==> config.mk <==
export PLATFORM = ihp-sg13g2
export DESIGN_NAME = uart_out_arbiter
export DESIGN_NICKNAME = d
export VERILOG_FILES = /design/src/rtl/uart_out_arbiter.sv
export SDC_FILE = /design/constraint.sdc
export NUM_CORES = 1
export LEC_CHECK = 0
export ABC_AREA = 1
export BUFFER_PORTS_ARGS = -buffer_cell sg13g2_buf_4
export CAP_MARGIN = 25
export CORE_MARGIN = 20
export CORE_UTILIZATION = 50
export CTS_CLUSTER_DIAMETER = 60
export DETAILED_ROUTE_END_ITERATION = 8
export PLACE_DENSITY = 0.77
export RECOVER_POWER = 100
export SYNTH_ARGS = -nofsm -noshare
export SYNTH_HDL_FRONTEND = slang
export SYNTH_SLANG_ARGS = --single-unit
==> constraint.sdc <==
create_clock -name clock -period 2.19 [get_ports clock]
set_input_delay 0.5475 -clock clock [delete_from_list [all_inputs] [get_ports clock]]
set_output_delay 0.5475 -clock clock [all_outputs]
set_load 0.05 [all_outputs]
==> src/rtl/uart_out_arbiter.sv <==
// Round-robin, line-atomic arbiter for the simulation console byte channel,
// plus the finish sequence (perf dump pulse, drain window, sticky done).
module uart_out_arbiter #(
    parameter int unsigned N_REQ        = 4,
    parameter int unsigned LINE_TIMEOUT = 256,
    parameter int unsigned DRAIN_CYCLES = 16,
    localparam int unsigned SW = (N_REQ > 1) ? $clog2(N_REQ) : 1
) (
    input  logic               clock,
    input  logic               reset,
    input  logic [N_REQ-1:0]   req_valid,
    input  logic [8*N_REQ-1:0] req_ch,
    output logic [N_REQ-1:0]   req_ready,
    output logic               uart_out_valid,
    output logic [7:0]         uart_out_ch,
    output logic               perf_dump,
    output logic               sim_done,
    output logic [SW-1:0]      finish_src,
    output logic [SW:0]        lock_owner
);

    localparam int unsigned TW = (LINE_TIMEOUT > 1) ? $clog2(LINE_TIMEOUT) : 1;
    localparam int unsigned DW = (DRAIN_CYCLES > 1) ? $clog2(DRAIN_CYCLES) : 1;
    localparam logic [TW-1:0] TMAX = TW'(LINE_TIMEOUT - 1);
    localparam logic [DW-1:0] DMAX = DW'(DRAIN_CYCLES - 1);

    typedef enum logic [2:0] {IDLE, LOCKED, DUMP, DRAIN, DONE} state_t;

    state_t        state;
    logic [SW-1:0] rr_ptr;
    logic [SW-1:0] owner;
    logic [TW-1:0] timer;
    logic [DW-1:0] drain_cnt;

    logic          found;
    logic [SW-1:0] win;
    logic [SW-1:0] cand;
    logic [SW-1:0] sel;
    logic          accept;
    logic [7:0]    byte_in;
    int unsigned   idx;

    function automatic logic [SW-1:0] next_idx(input logic [SW-1:0] i);
        return (32'(i) == N_REQ - 1) ? '0 : i + 1'b1;
    endfunction

    // First valid requester at or after rr_ptr, wrapping modulo N_REQ.
    always_comb begin
        found = 1'b0;
        win   = '0;
        idx   = 0;
        cand  = '0;
        for (int unsigned i = 0; i < N_REQ; i++) begin
            idx = 32'(rr_ptr) + i;
            if (idx >= N_REQ) idx = idx - N_REQ;
            cand = SW'(idx);
            if (!found && req_valid[cand]) begin
                found = 1'b1;
                win   = cand;
            end
        end
    end

    always_comb begin
        req_ready = '0;
        sel       = '0;
        if (reset) begin
            if (state == IDLE && found) begin
                req_ready[win] = 1'b1;
                sel            = win;
            end else if (state == LOCKED && req_valid[owner]) begin
                req_ready[owner] = 1'b1;
                sel              = owner;
            end
        end
    end

    assign accept  = |req_ready;
    assign byte_in = req_ch[{sel, 3'b000} +: 8];

    always_ff @(posedge clock or negedge reset) begin
        if (!reset) begin
            state          <= IDLE;
            rr_ptr         <= '0;
            owner          <= '0;
            timer          <= '0;
            drain_cnt      <= '0;
            uart_out_valid <= 1'b0;
            uart_out_ch    <= '0;
            perf_dump      <= 1'b0;
            sim_done       <= 1'b0;
            finish_src     <= '0;
            lock_owner     <= '0;
        end else begin
            uart_out_valid <= accept;
            if (accept) uart_out_ch <= byte_in;
            perf_dump <= (state == DUMP);
            case (state)
                IDLE: begin
                    if (accept) begin
                        if (byte_in[7]) begin
                            state      <= DUMP;
                            finish_src <= sel;
                        end else if (byte_in == 8'h0A) begin
                            rr_ptr <= next_idx(sel);
                        end else begin
                            state      <= LOCKED;
                            owner      <= sel;
                            timer      <= '0;
                            lock_owner <= {1'b1, sel};
                        end
                    end
                end
                LOCKED: begin
                    if (accept) begin
                        if (byte_in[7]) begin
                            state      <= DUMP;
                            finish_src <= owner;
                            lock_owner <= '0;
                        end else if (byte_in == 8'h0A) begin
                            state      <= IDLE;
                            rr_ptr     <= next_idx(owner);
                            lock_owner <= '0;
                        end else begin
                            timer <= '0;
                        end
                    end else if (timer == TMAX) begin
                        // Stalled line: drop the lock so other requesters can proceed.
                        state      <= IDLE;
                        rr_ptr     <= next_idx(owner);
                        lock_owner <= '0;
                    end else begin
                        timer <= timer + 1'b1;
                    end
                end
                DUMP: begin
                    state     <= DRAIN;
                    drain_cnt <= '0;
                end
                DRAIN: begin
                    if (drain_cnt == DMAX) begin
                        state    <= DONE;
                        sim_done <= 1'b1;
                    end else begin
                        drain_cnt <= drain_cnt + 1'b1;
                    end
                end
                DONE: begin
                    sim_done <= 1'b1;
                end
                default: state <= IDLE;
            endcase
        end
    end

endmodule

==> results of run 1 <==
timing repair:
| item | in CTS | in global routing |
|---|---|---|
| endpoints found under the hold margin | 0 | 0 |
| setup endpoints to repair | 10 | 28 |
| resized for setup | 3 | 85 |
| pin swaps | 2 | 35 |
| hold buffers | 0 | 0 |
| setup buffers | 1 | 21 |
synth_stat cells, types with 3 or more instances:
master     n
a21oi_1   24
buf_2      3
dfrbpq_1  35
inv_1     39
nand2_1   94
nand2_2   12
nand2b_1   5
nand3_1   28
nand4_1    6
nor2_1    41
nor2_2     6
nor2b_1    7
nor3_1     8
o21ai_1   11
report_power, final:
group / switching, mW / internal [mW]
clock network: 0.156 / 0.157
registers: 0.00536 / 0.859
logic: 0.0893 / 0.0812
cells by family (layout without fill, tap and decap cells):
family                    after synthesis  count (layout)  synth area share [%]
buffers and inverters                  48             202                 8.355
AOI/OAI and AO/OA                      41              41                 9.248
muxes                                   2               2                0.8525
xor gates and xnor gates                2               2                0.6820
DFF                                    35              35                 40.28
and+or+nand+nor                       211             211                 40.58
layout make-up:
cell class                 instances  area share, %
timing repair buffer             147          26.27
sequential                        35          28.04
multi-input combinational        256          38.94
clock inverter                     5         0.4442
inverter                          41          4.175
clock buffer                       9          2.132
per-layer routing:
layer   track usage [%]  vias up
Metal2            18.76     1229
Metal5                0        -
Metal1                -     1407
Metal4           0.3767        3
Metal3            12.26       84
worst max-delay path by stage:
stage	from	end	cells past startpoint
after detailed placement	req_valid[3]	timer[2]	20
after CTS	req_valid[3]	req_ready[1]	13
final	req_valid[1]	timer[3]	22
after floorplan	req_valid[3]	lock_owner[2]	20
after global placement	req_valid[3]	lock_owner[2]	25
after global routing	req_valid[1]	state[0]	23
flip-flops by register name, summed over array words and instances, names as in the netlist, 2 cells and up:
signal and flops:
timer 8, finish_src 2, lock_owner 3, drain_cnt 4
uart_out_ch 8, state 3, owner 2, rr_ptr 2
per-stage QoR:
step | utilization (%) | worst slack (ps) | power (mW)
after floorplan | - | 70.56 | 0.9427
after global placement | 68.79 | -196.8 | 1.022
after detailed placement | 68.79 | -258.2 | 1.025
after CTS | 71.04 | -29.12 | 1.334
after global routing | 76.87 | -136.4 | 1.385
final | 76.87 | 5.935 | 1.348
worst register-to-register path: stages (launching register included):
cell and delay [ps]:
dfrbpq_2 200, buf_8 90, xnor2_1 180, nand2_2 120, inv_2 40, nor2_2 40
nand2_2 30, nand3_1 100, nand3_1 80, buf_4 110, o21ai_1 60, nand2_1 60
buf_1 80, nand3_1 140, buf_4 120, buf_1 70, nand2_1 50, inv_1 40
o21ai_1 100, buf_2 140, buf_8 90, nand2_1 40, a21oi_1 60
==> metrics.md, run 1 <==
| Metric | Value |
|---|---|
| Dpl cell area | 5483 sq um |
| Critical path launch point type | input pin |
| Most frequent cells in the layout | buf_1, nand2_1, buf_4 |
| Sequential area share after synthesis | 40.28% |
| Ranking of synthesized cells by area | dfrbpq_1, nand2_1, nor2_1, nand3_1, a21oi_1 |
| Post-synth cell types | 30 |
| Post-synth top area share | 40.28% |
| Cell family with most CP delay | simple AND/OR/NAND/NOR gates |
| Max-fanout violation count | 0 |
| Worst skew pair latency | 230 ps |
| All-Layer GR Usage | 7.637% |
| Multi-input gate area | 2386 sq um |
| Metal4 wire length | 462 um |
| # Taps | 0 |
| Fin Hold WS | 289.2 ps |
| Rel. slew slack | 88.22% |
| Gr ovfl total | 0 |
| CTS Buf Count | 9 |
| Share of cells above drive strength 1 | 31.64% |
| Power Density | about 220 nW/um^2 |
| Setup TNS | 0 ps |
| Synth Register Bits | 35 |
| Initial antenna violation count | 0 |
| Worst r2r path cells | 22 |
| Max clock buf depth | 2 |
| F_max | 457.9 MHz |
| Metal3 Routed Length | about 4.6 mm |
| Die width | 132.3 um |
| Ys flop type | dfrbpq_1 |
| Routed Metal2 length | 5.385 mm |
| Hold Path Depth | 2 |
| Placed Cells | 458 |
| Worst stage delay on the critical path | between 100 and 150 ps |
| DR pass1 iterations | 4 |
| Setup CP Type | input pin to flip-flop |
| Clock root cell | buf_4 |
| Maximum VDD drop | 0.007803 V |
| Final nets | 528 |
| Detailed router's first-iteration violation count | between 100 and 150 |
| Post-Syn Area | 4257 sq um |
| Area growth, synth to finish | 43.95% |
| Fin cells | 493 |
| P_leak | 160.4 nW |
| Synth Instances | 339 |
| Fin. max-slew vios | 0 |
| Starting Density | 53.40% |
| Post-Syn Nets | 377 |
| HP Class | flip-flop to flip-flop |
| Die height | 132.3 um |
| RSZ-0062 raised after global routing | yes |
| First-pass GRT wire length | 15.20 mm |
| H-tree levels | 3 |
| Clock sinks | 35 |
| Critical Path AT | 2290 ps |
| FF/Latch Area | 1718 sq um |
| Die area | 17490 sq um |
| Vias in the first global route | 2549 |
| Final Cell Area | 6127 sq um |
| FF-to-FF End | timer[3] |
| Synth area leader | dfrbpq_1 |
| Slew @ Worst Pin | 295.5 ps |
| Worst EP required | ~2300 ps |
| Fin crit share | 99.73% |
| WL/cell | between 20 and 25 um |
| Final GP Congestion | about 0.58 |
| # fillers | 369 |
| Post-route DRC | 0 |
| # rows | 23 |
| Antenna-violating nets left | 0 |
| Commonest non-fill, non-tap cell in the layout | buf_1 |
| Status | complete, no violations |
| Antenna diodes | 0 |
| Setup Viol. Count Final | 0 |
| Top Layer Used | Metal5 |
| Min Tclk post-route | 2184 ps |
| R2r startpoint | rr_ptr[0] |
| WHS Endpoint | lock_owner[2] |
| Clock skew | 8.347 ps |
| Final wirelength | 10.42 mm |
| Area of the core | 7971 sq um |
| Vias per inst | ~5.5 |
| HP Start | lock_owner[2] |
| Vias | 2723 |
| CP Capture Type | flip-flop |
| Worst-path fanout max | 8 |
| Clk pin slew, worst setup/hold paths | ~40 ps |
| CTS tree | done |
| Crit path buf inv count | 5 |
| Avg Cell Area, Syn | between 10 and 15 sq um |
| CP most frequent cell | nand2_2 |
| Largest net degree at the start of global routing | 9 |
| I/O Pins | 58 |
| Endpoints failing hold | 0 |
| Hpwl dp | between 7 and 8 mm |
| R2R Setup Slk | about 40 ps |
| Cell Chain, Critical Path | buf_8 > nand2_2 > nand2_2 > nand2_2 > nand2_2 > o21ai_1 > nand3_1 > buf_4 > nand2_2 > nand2_2 > buf_8 > nand2_1 > nand3_1 > nand2_2 > nand2_2 > nor2_2 > a21oi_2 > o21ai_1 > buf_2 > buf_8 > nand2_1 > a21oi_1 |
| Warnings from Yosys | 1 |
| Critical path's slowest cell | buf_2 |
| Max_cap viols | 0 |
| # port buffers | 57 |
(Power assumes the default switching activity.)
==> run 2: changes to the inputs <==
==> constraint.sdc (replaced) <==
create_clock -name clock -period 2.19 [get_ports clock]
set_input_delay 0.438 -clock clock [delete_from_list [all_inputs] [get_ports clock]]
set_output_delay 0.438 -clock clock [all_outputs]
set_load 0.05 [all_outputs]
==> run 2 against run 1 <==
Maximum frequency is 0.74% higher. Critical path depth is 2 lower. Global-route usage is 0.14 points lower. Largest power group unchanged. Clock skew is 3.4 ps lower. Design area is 4.2% lower.
==> metrics.md, run 2 (same netlist as run 1, synthesis figures left out) <==
| Metric | Value |
|---|---|
| Status | complete, no violations |
| Dpl cell area | approximately 5500 sq um |
| Cell family with most CP delay | simple AND/OR/NAND/NOR gates |
| CTS Hold Buffers Added | 0 |
| Cell Chain, Critical Path | buf_4 > inv_1 > nand2_1 > nand2_1 > nand2_1 > inv_1 > o21ai_1 > nand3_1 > nand2_2 > buf_1 > nand3_1 > nand2_1 > nor2_1 > nor2_2 > nand2_2 > nor2_2 > a21oi_2 > o21ai_1 > inv_1 > nor3_2 |
| Gr ovfl total | 0 |
| Routed Metal2 length | 5.066 mm |
| RSZ-0062 raised after global routing | yes |
| Endpoints failing hold | 0 |
| Rel. slew slack | 86.90% |
| Final wirelength | approximately 9.8 mm |
| Die width | 132.3 um |
| P_int | 1.088 mW |
| Switching share of power | 18.11% |
| Die area | 17490 sq um |
| Crit path buf inv count | 5 |
| CTS Buf Count | 9 |
| WHS Endpoint | lock_owner[0] |
| Clock root cell | buf_4 |
| Combinational Power Share | between 10% and 20% |
| Most frequent cells in the layout | buf_1, nand2_1, buf_4 |
| Worst r2r path cells | 20 |
| Final Cell Area | 5870 sq um |
| Psw | 0.2405 mW |
| FF-to-FF End | timer[0] |
| # Taps | 0 |
| Die height | 132.3 um |
| # rows | 23 |
| CTS tree | done |
| Metal4 wire length | 347 um |
| Slew @ Worst Pin | between 300 and 400 ps |
| Commonest non-fill, non-tap cell in the layout | buf_1 |
| P_leak | approximately 170 nW |
| Max_cap viols | 0 |
| HP Start | lock_owner[0] |
| Power Density | between 200 and 250 nW/um^2 |
| Metal3 Routed Length | 4.385 mm |
| Largest net degree at the start of global routing | 9 |
| Post-Place Setup Slack | -169.9 ps |
| Final nets | between 500 and 600 |
| Vias per inst | 5.458 |
| Final GP Congestion | 0.5925 |
| Vias | 2658 |
| Worst stage delay on the critical path | 190 ps |
| Max clock buf depth | 2 |
| Antenna-violating nets left | 0 |
| Critical path's slowest cell | nand3_1 |
| Initial antenna violation count | 0 |
| Worst skew pair latency | 220 ps |
| CP Capture Type | flip-flop |
| Critical path launch point type | input pin |
| R2r startpoint | rr_ptr[0] |
| Area of the core | 7971 sq um |
| # port buffers | 57 |
| Fin. max-slew vios | 0 |
| WL/cell | around 20 um |
| # fillers | between 300 and 400 |
| Clock skew | 4.930 ps |
| Power, Total | 1.328 mW |
| Clock sinks | 35 |
| Detailed router's first-iteration violation count | 173 |
| Clk pin slew, worst setup/hold paths | 40 ps |
| Setup Viol. Count Final | 0 |
| Hpwl dp | 7.665 mm |
| CP most frequent cell | nand2_1 |
| DR pass1 iterations | 4 |
| I/O Pins | 58 |
| Starting Density | 53.40% |
| All-Layer GR Usage | 7.498% |
| Share of cells above drive strength 1 | 24.85% |
| Hold Path Depth | 2 |
| Vias in the first global route | 2581 |
| Min Tclk post-route | 2168 ps |
| F_max | 461.3 MHz |
| Clock share of power | 23.2% |
| R2R Setup Slk | about 30 ps |
| Worst EP required | ~2300 ps |
| Setup CP Type | input pin to flip-flop |
| First-pass GRT wire length | 15.00 mm |
| Worst-path fanout max | 6 |
| Critical Path AT | 2260 ps |
| Post-route DRC | 0 |
| Maximum VDD drop | 0.003933 V |
| H-tree levels | 3 |
| HP Class | flip-flop to flip-flop |
| Sequential share of power | 65.1% |
| Worst setup margin | about 22 ps |
| Regs by FF count | timer: 8 flops, uart_out_ch: 8 flops, drain_cnt: 4 flops |
| Antenna diodes | 0 |
| Area growth, synth to finish | 37.89% |
| Max-fanout violation count | 0 |
| Fin crit share | 98.99% |
run 2: cell type report:
| type | instances | area (sq um) | share of cell area [%] |
|---|---|---|---|
| Clock buffer | 9 | 130.6 | 2.226 |
| Sequential cell | 35 | 1718 | 29.27 |
| Clock inverter | 5 | 27.22 | 0.4637 |
| Inverter | 41 | 241.3 | 4.111 |
| Timing Repair Buffer | 141 | 1442 | 24.58 |
| Multi-Input combinational cell | 256 | 2310 | 39.35 |
run 2: metrics by stage:
step           cells  hold WS [ps]  TNS, ps  util, %
5_1_grt          487         303.9    -2144    73.64
3_3_place_gp     456         278.4   -636.8    68.63
4_1_cts          470         293.5        0    70.61
3_5_place_dp     456         281.1    -1977    68.63
2_1_floorplan    339         268.2        0        -
6_report         487         282.2        0    73.64
run 2: power by group through the flow:
stage          Clock [mW]  Combinational [mW]  Sequential [mW]
3_5_place_dp            0               0.150            0.873
2_1_floorplan           0              0.0483            0.894
3_3_place_gp            0               0.149            0.873
6_report            0.308               0.156            0.864
5_1_grt             0.339               0.169            0.865
4_1_cts             0.316               0.151            0.864
run 2: what timing repair did:
| item | 4_1_cts | 5_1_grt |
|---|---|---|
| resized for setup | 0 | 51 |
| endpoints found under the setup margin | 0 | 25 |
| setup buffers | 0 | 18 |
run 2: worst register-to-register path: cells and delay by family (launching register included):
family	cells	stage delay (ps)
buf+inv	4	400
flops	1	200
compound gates	2	210
xor+xnor	1	140
simple gates	13	1090
run 2: metal layers:
metal | part of all wire, % | GRT usage [%]
Metal5 | 0 | 0
Metal4 | 3.5 | 0
Metal3 | 45 | 11.94
Metal2 | 52 | 18.92
run 2: worst max path at each step:
stage | start | cells after the start | slack (ps) | end
floorplan | req_valid[3] | 20 | 180 | lock_owner[2]
global placement | req_valid[3] | 21 | -80 | lock_owner[1]
detailed placement | req_valid[3] | 21 | -170 | lock_owner[1]
CTS | rr_ptr[0] | 21 | 2 | lock_owner[1]
global route | rr_ptr[0] | 23 | -150 | state[0]
finish | req_valid[3] | 20 | 20 | timer[0]
